--- config.mk ---
export PLATFORM = asap7
export DESIGN_NAME = alu_stream_core
export DESIGN_NICKNAME = d
export VERILOG_FILES = /design/src/rtl/alu_stream_core.sv
export SDC_FILE = /design/constraint.sdc
export NUM_CORES = 1
export LEC_CHECK = 0
export BUFFER_PORTS_ARGS = -buffer_cell BUFx2_ASAP7_75t_R
export CORE_UTILIZATION = 29
export CORNER = TC
export DETAILED_ROUTE_END_ITERATION = 7
export PLACE_DENSITY = 0.43
export SLEW_MARGIN = 10
export SYNTH_ARGS = -nofsm -noshare
export SYNTH_HDL_FRONTEND = slang
export SYNTH_SLANG_ARGS = --single-unit
--- constraint.sdc ---
# times in ps, capacitances in fF
create_clock -name clk -period 1300 [get_ports clk]
set_input_delay 260 -clock clk [delete_from_list [all_inputs] [get_ports clk]]
set_output_delay 260 -clock clk [all_outputs]
set_load 5 [all_outputs]
--- src/rtl/alu_stream_core.sv ---
// Byte-stream ALU: opcode, A, B in (MSB first), WIDTH-bit result out, iterative MUL/DIV.
// Optional macro ALU_STATUS_EN appends a {5'b0, div0, borrow, carry} status byte to each result.
module alu_stream_core #(
  parameter int WIDTH = 16
) (
  input  logic       clk,
  input  logic       rst,
  input  logic [7:0] in_data,
  input  logic       in_valid,
  output logic       in_ready,
  output logic [7:0] out_data,
  output logic       out_valid,
  input  logic       out_ready,
  output logic       busy,
  output logic       err_div0,
  output logic       err_op
);

  localparam int NBYTES = WIDTH / 8;
`ifdef ALU_STATUS_EN
  localparam int OBYTES = NBYTES + 1;
`else
  localparam int OBYTES = NBYTES;
`endif
  localparam int OBW = OBYTES * 8;
  localparam logic [5:0] LAST_BYTE = 6'(NBYTES - 1);
  localparam logic [5:0] OUT_LAST  = 6'(OBYTES - 1);
  localparam logic [5:0] ITERS     = 6'(WIDTH);

  localparam logic [2:0] OP_ADD = 3'd0, OP_SUB = 3'd1, OP_MUL_LO = 3'd2,
                         OP_MUL_HI = 3'd3, OP_DIV_Q = 3'd4, OP_DIV_R = 3'd5;

  typedef enum logic [2:0] {S_IDLE, S_LOAD_A, S_LOAD_B, S_EXEC, S_SEND} state_t;

  state_t             state_q;
  logic [2:0]         op_q;
  logic [WIDTH-1:0]   a_q, b_q;
  logic [2*WIDTH-1:0] acc_q;
  logic [5:0]         cnt_q;
  logic [OBW-1:0]     out_buf_q;
  logic               in_ready_q, out_valid_q, busy_q, err_div0_q, err_op_q;
  logic [7:0]         out_data_q;

  logic [WIDTH-1:0]   add_d, sub_d, rem_d, res_d;
  logic [WIDTH:0]     mul_sum_d, r_sh_d;
  logic [2*WIDTH-1:0] mul_d, div_d;
  logic               ge_d, is_div_d, div0_d, exec_done_d;
  logic [OBW-1:0]     frame_d;

  // acc_q holds {partial product, multiplier} for MUL and {remainder, quotient} for DIV
  always_comb begin
    add_d       = a_q + b_q;
    sub_d       = a_q - b_q;
    mul_sum_d   = {1'b0, acc_q[2*WIDTH-1:WIDTH]} + (acc_q[0] ? {1'b0, b_q} : '0);
    mul_d       = {mul_sum_d, acc_q[WIDTH-1:1]};
    r_sh_d      = {acc_q[2*WIDTH-1:WIDTH], acc_q[WIDTH-1]};
    ge_d        = r_sh_d >= {1'b0, b_q};
    rem_d       = ge_d ? WIDTH'(r_sh_d - {1'b0, b_q}) : r_sh_d[WIDTH-1:0];
    div_d       = {rem_d, acc_q[WIDTH-2:0], ge_d};
    is_div_d    = (op_q == OP_DIV_Q) || (op_q == OP_DIV_R);
    div0_d      = is_div_d && (b_q == '0);
    exec_done_d = div0_d || (cnt_q == 6'd1);
    case (op_q)
      OP_ADD:    res_d = add_d;
      OP_SUB:    res_d = sub_d;
      OP_MUL_LO: res_d = mul_d[WIDTH-1:0];
      OP_MUL_HI: res_d = mul_d[2*WIDTH-1:WIDTH];
      OP_DIV_Q:  res_d = div0_d ? '1 : div_d[WIDTH-1:0];
      OP_DIV_R:  res_d = div0_d ? a_q : div_d[2*WIDTH-1:WIDTH];
      default:   res_d = '0;
    endcase
`ifdef ALU_STATUS_EN
    frame_d = {res_d, 5'b0, div0_d, (op_q == OP_SUB) && (a_q < b_q),
               (op_q == OP_ADD) && (add_d < a_q)};
`else
    frame_d = res_d;
`endif
  end

  always_ff @(posedge clk) begin
    if (!rst) begin
      state_q     <= S_IDLE;
      op_q        <= '0;
      a_q         <= '0;
      b_q         <= '0;
      acc_q       <= '0;
      cnt_q       <= '0;
      out_buf_q   <= '0;
      in_ready_q  <= 1'b0;
      out_valid_q <= 1'b0;
      out_data_q  <= '0;
      busy_q      <= 1'b0;
      err_div0_q  <= 1'b0;
      err_op_q    <= 1'b0;
    end else begin
      err_op_q <= 1'b0;
      case (state_q)
        S_IDLE: begin
          in_ready_q <= 1'b1;
          if (in_valid && in_ready_q) begin
            if (in_data[2:0] > OP_DIV_R) begin
              err_op_q <= 1'b1;
            end else begin
              op_q       <= in_data[2:0];
              busy_q     <= 1'b1;
              err_div0_q <= 1'b0;
              cnt_q      <= LAST_BYTE;
              state_q    <= S_LOAD_A;
            end
          end
        end
        S_LOAD_A: begin
          if (in_valid && in_ready_q) begin
            a_q <= (a_q << 8) | WIDTH'(in_data);
            if (cnt_q == '0) begin
              cnt_q   <= LAST_BYTE;
              state_q <= S_LOAD_B;
            end else begin
              cnt_q <= cnt_q - 6'd1;
            end
          end
        end
        S_LOAD_B: begin
          if (in_valid && in_ready_q) begin
            b_q <= (b_q << 8) | WIDTH'(in_data);
            if (cnt_q == '0) begin
              in_ready_q <= 1'b0;
              acc_q      <= {{WIDTH{1'b0}}, a_q};
              cnt_q      <= (op_q >= OP_MUL_LO) ? ITERS : 6'd1;
              state_q    <= S_EXEC;
            end else begin
              cnt_q <= cnt_q - 6'd1;
            end
          end
        end
        S_EXEC: begin
          if (op_q == OP_MUL_LO || op_q == OP_MUL_HI) acc_q <= mul_d;
          else if (is_div_d) acc_q <= div_d;
          cnt_q <= cnt_q - 6'd1;
          if (exec_done_d) begin
            out_buf_q  <= frame_d;
            err_div0_q <= err_div0_q | div0_d;
            cnt_q      <= OUT_LAST;
            state_q    <= S_SEND;
          end
        end
        S_SEND: begin
          // first byte is loaded one cycle after EXEC; later bytes follow each accept
          if (!out_valid_q) begin
            out_valid_q <= 1'b1;
            out_data_q  <= out_buf_q[OBW-1 -: 8];
            out_buf_q   <= out_buf_q << 8;
          end else if (out_ready) begin
            if (cnt_q == '0) begin
              out_valid_q <= 1'b0;
              out_data_q  <= '0;
              busy_q      <= 1'b0;
              in_ready_q  <= 1'b1;
              state_q     <= S_IDLE;
            end else begin
              out_data_q <= out_buf_q[OBW-1 -: 8];
              out_buf_q  <= out_buf_q << 8;
              cnt_q      <= cnt_q - 6'd1;
            end
          end
        end
        default: state_q <= S_IDLE;
      endcase
    end
  end

  assign in_ready  = in_ready_q;
  assign out_data  = out_data_q;
  assign out_valid = out_valid_q;
  assign busy      = busy_q;
  assign err_div0  = err_div0_q;
  assign err_op    = err_op_q;

endmodule

# Word-level counts from Yosys, hierarchy flattened
# Cells that the tools add are included.
# op_classes
n_addsub	5
multipliers	0
div_mod_pow	0
magnitude_cmp	3
n_eq_ne	25
shift	0
n_mux	60
bitwise_logic	4
reduce_logical	27
# ops
operator	count
$mux W16	8
$mux W32	4
$pmux W16 S6	1
$pmux W32 S2	1
$mux W6	10
$or A16 B8 Y16	2
$pmux W16 S2	1
$sub A16 B16 Y16	2
$mux W3	10
$pmux W6 S5	1
$mux W8	3
$ne A2 B2 Y1 const B	12
$add A16 B16 Y17	1
$ge A17 B16 Y1	1
$add A16 B16 Y16	1
$logic_not A16 Y1	1
$mux W1	16
$pmux W3 S5	1
$eq A3 B2 Y1 const B	4
$reduce_and A4 Y1	3
$reduce_and A6 Y1	2
$reduce_and A10 Y1	1
$eq A3 B3 Y1 const B	3
$ne A3 B3 Y1 const B	3
20 further kinds	32
# word_totals
register_bits	105
latchBits	0
mem_bits_rw	0
mem_bits_ro	0
in_bits	12
word_cells	137
mem_count	0

# Depth between registers and ports, before layout
# Gate-level depths: netlist (run 1).
# logic_depth
word_depth	7
ltp_mapped	18
ltp_nobuf	14

# Least setup slack after synthesis (run 1)
# No wires, ideal clock.
# synth_path
path_kind	register -> register
start	register acc_q[0]
end	register acc_q[30]
t_arrival_ps	620.7
path_slack_ps	673.9
path_stages_with_launch	19
path_buffers	4
period_less_slack_ps	626.1
path_cell_list	DFFHQNx1 > BUFx2 > BUFx2 > BUFx2 > BUFx2 > OR3x1 > FAx1 > FAx1 > OR2x2 > MAJx2 > OA21x2 > AO221x1 > AO221x1 > OAI22x1 > XNOR2x2 > NAND2x1 > OAI21x1 > AO22x1 > AND2x2
# synth_between
elab_chain_len	4
# synth_rtl
element	line	source
from (decl)	38	logic [2*WIDTH-1:0] acc_q;
from (signal assigned)	128	acc_q <= {{WIDTH{1'b0}}, a_q};
from (signal assigned)	137	if (op_q == OP_MUL_LO || op_q == OP_MUL_HI) acc_q <= mul_d;
from (signal assigned)	138	else if (is_div_d) acc_q <= div_d;
$mux W16	54	mul_sum_d = {1'b0, acc_q[2*WIDTH-1:WIDTH]} + (acc_q[0] ? {1'b0, b_q} : '0);
$add A16 B16 Y17	54	
$mux W32	137	
$pmux W32 S2	97	case (state_q)
# No other way between the ends.
# A chain may end at the register's enable or synchronous reset.

# Final worst setup path (run 1)
# layout_path
start	register op_q[0]
end	register out_buf_q[14]
# layout_between
elab_chain_len	7
elab_cells_between_ends	16
# layout_rtl
element	line	source
from (decl)	36	logic [2:0] op_q;
from (signal assigned)	104	op_q <= in_data[2:0];
$eq A3 B3 Y1	60, 63	
$logic_or A1 B1 Y1	60	is_div_d = (op_q == OP_DIV_Q) || (op_q == OP_DIV_R);
$logic_and A1 B1 Y1	61	div0_d = is_div_d && (b_q == '0);
$mux W16 (on tied branches)	69, 68	
$pmux W16 S6	63	case (op_q)
$mux W16	140	if (exec_done_d) begin
$pmux W16 S2	97	
to (signal assigned)	141	out_buf_q <= frame_d;
to (signal assigned)	152	out_buf_q <= out_buf_q << 8;
to (signal assigned)	162	out_buf_q <= out_buf_q << 8;
to (decl)	40	logic [OBW-1:0] out_buf_q;
# Parallel ways exist; a longest one is shown, timed or not. The select of a mux whose other input is x is not followed.

==> results of run 1 <==
-- metrics by stage --
| step | instance area (µm²) | power [µW] | util | hold slack [ps] |
|---|---|---|---|---|
| after floorplan | 145.3 | 583.1 | - | 63.91 |
| after global placement | 144.5 | 645.4 | 0.2919 | 66.54 |
| after detailed placement | 144.5 | 644.3 | 0.2919 | 66.49 |
| after CTS | 147.7 | 720.0 | 0.2985 | 67.15 |
| after global routing | 147.7 | 745.3 | 0.2985 | 69.31 |
| final | 147.7 | 721.0 | 0.2985 | 66.99 |
-- where the power goes --
part	switching (µW)	internal, µW
Clock	39.4	38.3
Combinational	252	247
Sequential	27.2	117
Total	318	402
-- final cells by class --
type / count / area (µm²)
fillers: 2274 / 347.2
multi-input cells: 920 / 102.0
flip-flops and latches: 105 / 30.62
inverters: 109 / 4.841
well taps: 164 / 4.782
clock buffers: 12 / 2.333
repair buffers: 30 / 2.274
clock inverters: 4 / 0.8894
-- flip-flops by register name, summed over array words and instances, names as in the netlist, 3 cells and up --
| name | cells |
|---|---|
| a_q | 16 |
| acc_q | 32 |
| out_data | 8 |
| b_q | 16 |
| out_buf_q | 16 |
| state_q | 3 |
| cnt_q | 6 |
| op_q | 3 |
-- cell usage after synthesis (all sizes together) (2+ instances only) --
master,count,area [µm²]
OR3,51,4.461
AND3,42,3.791
AO22,15,1.968
BUF,92,7.873
OAI21,34,3.966
AND5,5,0.7582
OA222,3,0.5249
OR5,2,0.2333
NOR2,29,2.537
AOI21,16,1.866
DFFHQN,105,30.62
OA211,111,12.95
MAJ,24,3.178
AOI221,5,1.021
AO21,104,9.098
AND2,89,7.902
AOI211,6,1.050
OR4,13,1.341
AOI22,2,0.2916
NAND2,101,8.835
INV,109,4.841
XNOR2,87,14.11
XOR2,17,2.726
AO32,11,1.283
OA22,2,0.2916
FA,4,0.8165
OR2,39,3.412
OAI22,15,2.187
OA31,4,0.8748
AO221,20,2.931
AND4,12,1.225
OA21,50,5.103
-- critical path: stages, from the launching register on --
cell and delay [ps]:
DFFHQNx1 105, INVx1 84, AND2x2 63, OA21x2 35, FAx1 42, INVx1 15
AO22x1 35, AOI221x1 17, OR4x1 33, AO211x2 39, AO31x2 26, AOI21x1 17
OR5x1 49, AND4x1 23, OAI21x1 13
-- final timing paths --
check	slack (ps)	to
worst min-delay path	67	err_div0
worst max-delay path	684	out_buf_q[14]
worst max register to register	684	out_buf_q[14]
worst min register to register	67	err_div0
-- cell families after synthesis --
kind of cell / synth area share
adders and majority gates: 0.02749
DFF: 0.2107
xor gates and xnor gates: 0.1159
AOI/OAI and AO/OA: 0.3189
and+or+nand+nor: 0.2396
buffers and inverters: 0.08749
-- metal layers --
layer | GRT usage | up-vias
M4 | 0.01885 | 31
M1 | - | 4196
M6 | 0 | 0
M3 | 0.1770 | 444
M2 | 0.2190 | 6666
M5 | 0.01378 | 0
M7 | 0 | -
==> reports/results.tsv, run 1 <==
metric	value	unit
outcome	finished, final reports clean	
startpoint types	register	
Max clock buf depth	2	
post-CTS resize count	0	
period utilization	0.4738	
Max Clock Freq	1624	MHz
H-tree depth	3	
Die H	24.39	µm
# diodes	0	
Iter 0 DRT Violations	256	
Worst-Margin Slew	219.3	ps
Crit. End Element	register	
syn_area_per_cell	0.1185	µm²
Congestion Overflow GR	0	
min-delay worst type	reg -> reg	
P&R area growth vs syn	1.656	%
Leak	0.1482	µW
worst-skew pair later-pin latency	61	ps
Pre-antenna DRT Iters	4	
pre-CTS setup slack	681.3	ps
IO Port Bufs	24	
Max-cap violations	0	
DRC viols	0	
Yosys reg bits	105	
post-DP HPWL	3.285	mm
Seq/Total Area, Yosys	0.2107	
Initial Util	0.2936	
Req. time, crit path	1348	ps
CORE AREA	495.0	µm²
share of cells above drive strength 1	0.4017	
Vias/cell	8.435	
M3 WL post-DR	2.134	mm
GPL Wtd Cong	0.5850	
Max VDD drop	1.224	mV
GRT Total Usage	0.08846	
drt wl/cell	3.264	µm
top routing layer in use	M5	
kind of critical path	reg -> reg	
CTS tree	done	
Max FO, Critical Path	17	
Arrival @ worst endpoint	664	ps
Crit. Startpoint	op_q[0]	
TritonCTS Buffers	9	
WL M4	258	µm
Top FF cell, synth	DFFHQNx1	
hold_sp	err_div0	
first-pass GRT wire length	6.281	mm
Post-Syn Area	145.3	µm²
Clock Pin Slew Worst Setup and Hold Paths	22	ps
CTS hold repair buffers	0	
Nets	1191	
post-route ant nets	0	
async set or reset register ratio after synthesis	0	
via count	11340	
vias in the first global route	9621	
Power Dens Cells	4881	mW/mm²
hold depth	2	
Yosys cell types	54	
Final min period	615.9	ps
final setup margin	684.1	ps
Die X	24.39	µm
Reg-to-Reg Start	op_q[0]	
Max-slew headroom	0.3145	
Post-CTS Setup Bufs	0	
Routed Wire Length	4.387	mm
I/O pins	25	
commonest non-fill, non-tap cell in the layout	OA211x2	
YS warnings	1	
die area	594.6	µm²
syn_nets	1242	
Final Skew	5.234	ps
setup TNS	0	ps
row cnt	82	
DRT M2 WL	1.946	mm
clock sink count	105	
placed cell count	1328	
largest net degree at the start of global routing	55	
cells after synthesis	1226	
Max Slew Vio Count	0	
Final setup viols	0	
hold violation count in the final report	0	
commonest non-fill, non-tap cells in the layout	OA211x2 (111), INVx1 (105), DFFHQNx1 (105), AO21x1 (104), NAND2x1 (101)	
RSZ-0062 raised after global routing	false	
fin cells	1344	
Worst Reg-to-Reg Cells	14	
Root Buffer	BUFx8	
Power figures use the tool's default switching activity.
==> run 2: changes to the inputs <==
==> constraint.sdc (replaced) <==
# times in ps, capacitances in fF
create_clock -name clk -period 610 [get_ports clk]
set_input_delay 122 -clock clk [delete_from_list [all_inputs] [get_ports clk]]
set_output_delay 122 -clock clk [all_outputs]
set_load 5 [all_outputs]
==> run 2 against run 1 <==
  * Cell count rose by 1.6%
  * Combinational power increased by 110%
  * Critical path depth stayed put
  * Largest cell class unchanged
  * Sequential share of layout area shrank 0.20 points
  * Register-to-register slack got worse by 620 ps
  * Fmax rose by 12%
  * Via count barely moved
  * Clock skew up 1.2 ps
==> reports/results.tsv, run 2 (synthesis gave the netlist of run 1 again) <==
metric	value	unit
placed inst area	146.6	µm²
CTS hold repair buffers	0	
Root Buffer	BUFx8	
commonest non-fill, non-tap cells in the layout	OA211x2 (111), INVx1 (105), DFFHQNx1 (105), AO21x1 (104), NAND2x1 (101)	
Leak	0.1521	µW
TritonCTS Buffers	9	
Most flops, register	acc_q	
Max VDD drop	2.636	mV
P&R area growth vs syn	2.659	%
Worst Reg-to-Reg Cells	14	
Arrival @ worst endpoint	606	ps
Initial Util	0.2936	
row cnt	82	
post-DP HPWL	3.294	mm
GRT Total Usage	0.08854	
worst-skew pair later-pin latency	63	ps
Max-cap violations	0	
vias in the first global route	9674	
DRT M2 WL	1.921	mm
CORE AREA	495.0	µm²
Crit. End Element	register	
Max clock buf depth	2	
WL M4	243	µm
Max Slew Vio Count	0	
Final setup viols	0	
via count	11340	
placed cell count	1351	
Iter 0 DRT Violations	300	
hold_sp	err_div0	
Routed Wire Length	4.376	mm
hold depth	2	
hold violation count in the final report	0	
slowest CP cell	DFFHQNx1	
# diodes	0	
RR Endpoint	acc_q[30]	
Congestion Overflow GR	0	
Final Cell Area	149.2	µm²
fin cells	1366	
commonest non-fill, non-tap cell in the layout	OA211x2	
Pre-antenna DRT Iters	4	
crit-path cells	OR3x1 > FAx1 > FAx1 > OR2x2 > MAJx2 > OA21x2 > AO221x1 > AO221x1 > OAI22x1 > XNOR2x2 > NAND2x1 > OAI21x1 > AO22x1 > AND2x2	
Final Skew	6.453	ps
die area	594.6	µm²
largest net degree at the start of global routing	98	
Clock Pin Slew Worst Setup and Hold Paths	21	ps
Nets	1214	
Post-CTS Setup Bufs	0	
clock sink count	105	
Power Dens Cells	10190	mW/mm²
r2r setup slk	61	ps
Final min period	549.1	ps
CP max stage delay	75	ps
drt wl/cell	3.204	µm
GPL Wtd Cong	0.5965	
I/O pins	25	
Worst-Margin Slew	196.8	ps
setup TNS	0	ps
kind of critical path	reg -> reg	
Die H	24.39	µm
outcome	finished, final reports clean	
H-tree depth	3	
Die X	24.39	µm
share of cells above drive strength 1	0.4126	
startpoint types	register	
WHS Endpoint	err_div0	
Max FO, Critical Path	6	
Req. time, crit path	667	ps
IO Port Bufs	24	
DRC viols	0	
Vias/cell	8.300	
max FFs per register	32	
CTS tree	done	
period utilization	0.9001	
Crit. Startpoint	acc_q[16]	
Max Clock Freq	1821	MHz
first-pass GRT wire length	6.260	mm
Reg-to-Reg Start	acc_q[16]	
min-delay worst type	reg -> reg	
Max-slew headroom	0.3851	
post-CTS resize count	0	
M3 WL post-DR	2.141	mm
RSZ-0062 raised after global routing	false	
post-route ant nets	0	
==> run 2: cell types whose count changed in the layout (fill, tap and decap cells not counted) <==
cell / previous run / this run
BUFx6f: 0 / 1
BUFx2: 24 / 25
CKINVDCx6p67: 2 / 0
INVx5: 0 / 2
INVx6: 1 / 0
INVx3: 2 / 1
BUFx3: 6 / 28
==> run 2: per-stage QoR <==
step	setup WS (ps)	total power (µW)	util	hold slack [ps]
2_1_floorplan	2.419	1243	-	63.91
3_3_place_gp	68.55	1367	0.2961	65.66
3_5_place_dp	72.22	1366	0.2961	65.68
4_1_cts	69.54	1521	0.3014	66.04
5_1_grt	47.20	1575	0.3014	67.63
6_report	60.92	1520	0.3014	65.77
==> run 2: how the worst max path moves through the flow <==
stage,end,slack (ps)
floorplan,acc_q[30],2
global placement,out_buf_q[1],69
detailed placement,out_buf_q[1],72
CTS,acc_q[30],70
global route,acc_q[30],47
finish,acc_q[30],61
==> run 2: layout make-up <==
cell class | instances | area, µm²
multi-input cells | 920 | 102.0
clock inverters | 2 | 0.2041
flip-flops and latches | 105 | 30.62
repair buffers | 53 | 4.345
inverters | 109 | 4.841
clock buffers | 13 | 2.406
well taps | 164 | 4.782
fillers | 2337 | 345.8
==> run 2: per-layer routing <==
| metal | track usage | vias up | share of wire |
|---|---|---|---|
| M1 | - | 4238 | - |
| M2 | 0.2178 | 6564 | 0.44 |
| M3 | 0.1781 | 498 | 0.49 |
| M4 | 0.01779 | 38 | 0.056 |
| M5 | 0.01494 | 0 | 0.016 |
| M6 | 0 | 0 | 0 |
| M7 | 0 | - | 0 |
==> run 2: report_power, final <==
part / switching (µW) / leakage, µW / total [µW] / internal (µW)
logic: 528 / 0.125 / 1060 / 537
clock network: 78.9 / 0.00363 / 159 / 80.3
registers: 46.5 / 0.0231 / 297 / 250
==> run 2: worst max-delay path: cells and delay by family, from the launching register on <==
| family | cells | cell delay (ps) |
|---|---|---|
| xor+xnor | 1 | 42 |
| compound gates | 6 | 172 |
| fa+ha+maj | 3 | 134 |
| simple gates | 4 | 118 |
| flops | 1 | 75 |
==> run 3: changes to the inputs <==
--- a/config.mk
+++ b/config.mk
@@ -6,10 +6,11 @@
 export NUM_CORES = 1
 export LEC_CHECK = 0
 export BUFFER_PORTS_ARGS = -buffer_cell BUFx2_ASAP7_75t_R
-export CORE_UTILIZATION = 29
+export CAP_MARGIN = 10
+export CORE_UTILIZATION = 64
 export CORNER = TC
 export DETAILED_ROUTE_END_ITERATION = 7
-export PLACE_DENSITY = 0.43
+export PLACE_DENSITY = 0.81
 export SLEW_MARGIN = 10
 export SYNTH_ARGS = -nofsm -noshare
 export SYNTH_HDL_FRONTEND = slang
==> run 3 against run 2 <==
  * Cell count is 4.2% lower
  * Clock skew is 0.46 ps higher
  * Largest cell class unchanged
  * Via count is 0.41% lower
  * Global-route usage is 5.4 points higher
==> reports/results.tsv, run 3 (synthesis gave the netlist of run 1 again) <==
metric	value	unit
Max clock buf depth	2	
CTS tree	done	
Die X	17.07	µm
Leak	0.1502	µW
final setup margin	57.15	ps
min-delay worst type	reg -> reg	
post-route ant nets	0	
largest net degree at the start of global routing	65	
RSZ-0062 raised after global routing	false	
Die H	17.07	µm
startpoint types	register	
Worst Reg-to-Reg Cells	14	
period utilization	0.9063	
P_int	835.0	µW
vias in the first global route	9795	
CORE AREA	222.9	µm²
Power Dens Cells	9970	mW/mm²
via count	11290	
Most flops, register	acc_q	
Clk pwr share	0.086	
max FFs per register	32	
Req. time, crit path	675	ps
row cnt	55	
first-pass GRT wire length	5.230	mm
Arrival @ worst endpoint	618	ps
CP Depth	14	
IO Port Bufs	24	
commonest non-fill, non-tap cells in the layout	OA211x2 (111), INVx1 (105), DFFHQNx1 (105), AO21x1 (104), NAND2x1 (101)	
pre-CTS setup slack	70.78	ps
Top delay family on crit path	compound AO/OA/AOI/OAI gates	
Max-slew headroom	0.4061	
Final min period	552.8	ps
setup TNS	0	ps
Comb power frac	0.714	
post-CTS resize count	0	
Congestion Overflow GR	0	
DRC viols	0	
WP buf/inv	0	
# diodes	0	
Post-CTS Setup Bufs	0	
Final setup viols	0	
layout filler cell count	1261	
TritonCTS Buffers	9	
Max FO, Critical Path	6	
kind of critical path	reg -> reg	
Pre-antenna DRT Iters	4	
CP max stage delay	79	ps
worst-skew pair later-pin latency	71	ps
I/O pins	25	
Multi-input gate area	102.0	µm²
Max VDD drop	3.712	mV
drt wl/cell	2.627	µm
GRT Total Usage	0.1427	
Sequential Area	30.62	µm²
Flop pwr share	0.201	
P&R area growth vs syn	0.7927	%
share of cells above drive strength 1	0.4107	
commonest non-fill, non-tap cell in the layout	OA211x2	
Routed Wire Length	3.436	mm
CTS hold repair buffers	0	
Clock Pin Slew Worst Setup and Hold Paths	34	ps
Worst-Margin Slew	190.0	ps
clock sink count	105	
Root Buffer	BUFx4	
hold violation count in the final report	0	
outcome	finished, final reports clean	
post-DP HPWL	2.601	mm
die area	291.3	µm²
Max Slew Vio Count	0	
H-tree depth	3	
GPL Wtd Cong	0.6505	
Max-cap violations	0	
Initial Util	0.6519	
hold_ws	63.42	ps
Vias/cell	8.633	
slowest CP cell	DFFHQNx1	
crit-path cells	OR3x1 > FAx1 > FAx1 > OR2x2 > MAJx2 > OA21x2 > AO221x1 > AO221x1 > OAI22x1 > XNOR2x2 > NAND2x1 > OAI21x1 > AO22x1 > AND2x2	
Final Skew	6.912	ps
Crit. End Element	register	
Iter 0 DRT Violations	333	
Nets	1210	
hold depth	2	
placed inst area	144.6	µm²
Max Clock Freq	1809	MHz
switching share of power	0.4281	
Switch Pwr	625.2	µW
Final Cell Area	146.5	µm²
[run 3: final cells by class]
| class | count | area share |
|---|---|---|
| Clock buffer | 13 | 0.01135 |
| Multi-Input combinational cell | 920 | 0.6963 |
| Tap cell | 110 | 0.02190 |
| Sequential cell | 105 | 0.2090 |
| Inverter | 109 | 0.03305 |
| Timing Repair Buffer | 49 | 0.02688 |
| Clock inverter | 2 | 0.001493 |
[run 3: worst paths after layout]
| path | from | to | slack (ps) |
|---|---|---|---|
| min | out_buf_q[15] | out_data[7] | 63 |
| min reg2reg | out_buf_q[15] | out_data[7] | 63 |
| max reg2reg | acc_q[16] | acc_q[30] | 57 |
| max | acc_q[16] | acc_q[30] | 57 |
[run 3: tightest hold or removal path: cells and delay by family (launching register included)]
kind	cells	cell delay (ps)
compound gates	1	10
simple gates	1	19
flops	1	59
[run 3: power groups by stage]
stage	Sequential, µW	Clock, µW	Combinational (µW)
detailed placement	302	0	1030
finish	293	125	1040
CTS	292	123	1030
floorplan	283	0	960
global route	295	130	1080
global placement	302	0	1020
[run 3: through the flow]
stage,utilization,cells,power (µW)
global route,0.6570,1308,1500
detailed placement,0.6486,1293,1330
floorplan,-,1226,1243
CTS,0.6570,1308,1445
global placement,0.6486,1293,1324
finish,0.6570,1308,1460
[run 3: per-layer routing]
| metal | track usage | vias up | wire, µm |
|---|---|---|---|
| M3 | 0.3009 | 822 | 1747 |
| M5 | 0.02855 | 0 | 89 |
| M4 | 0.02702 | 79 | 423 |
| M7 | 0 | - | 0 |
| M2 | 0.3337 | 6162 | 1176 |
| M6 | 0 | 0 | 0 |
| M1 | - | 4229 | - |
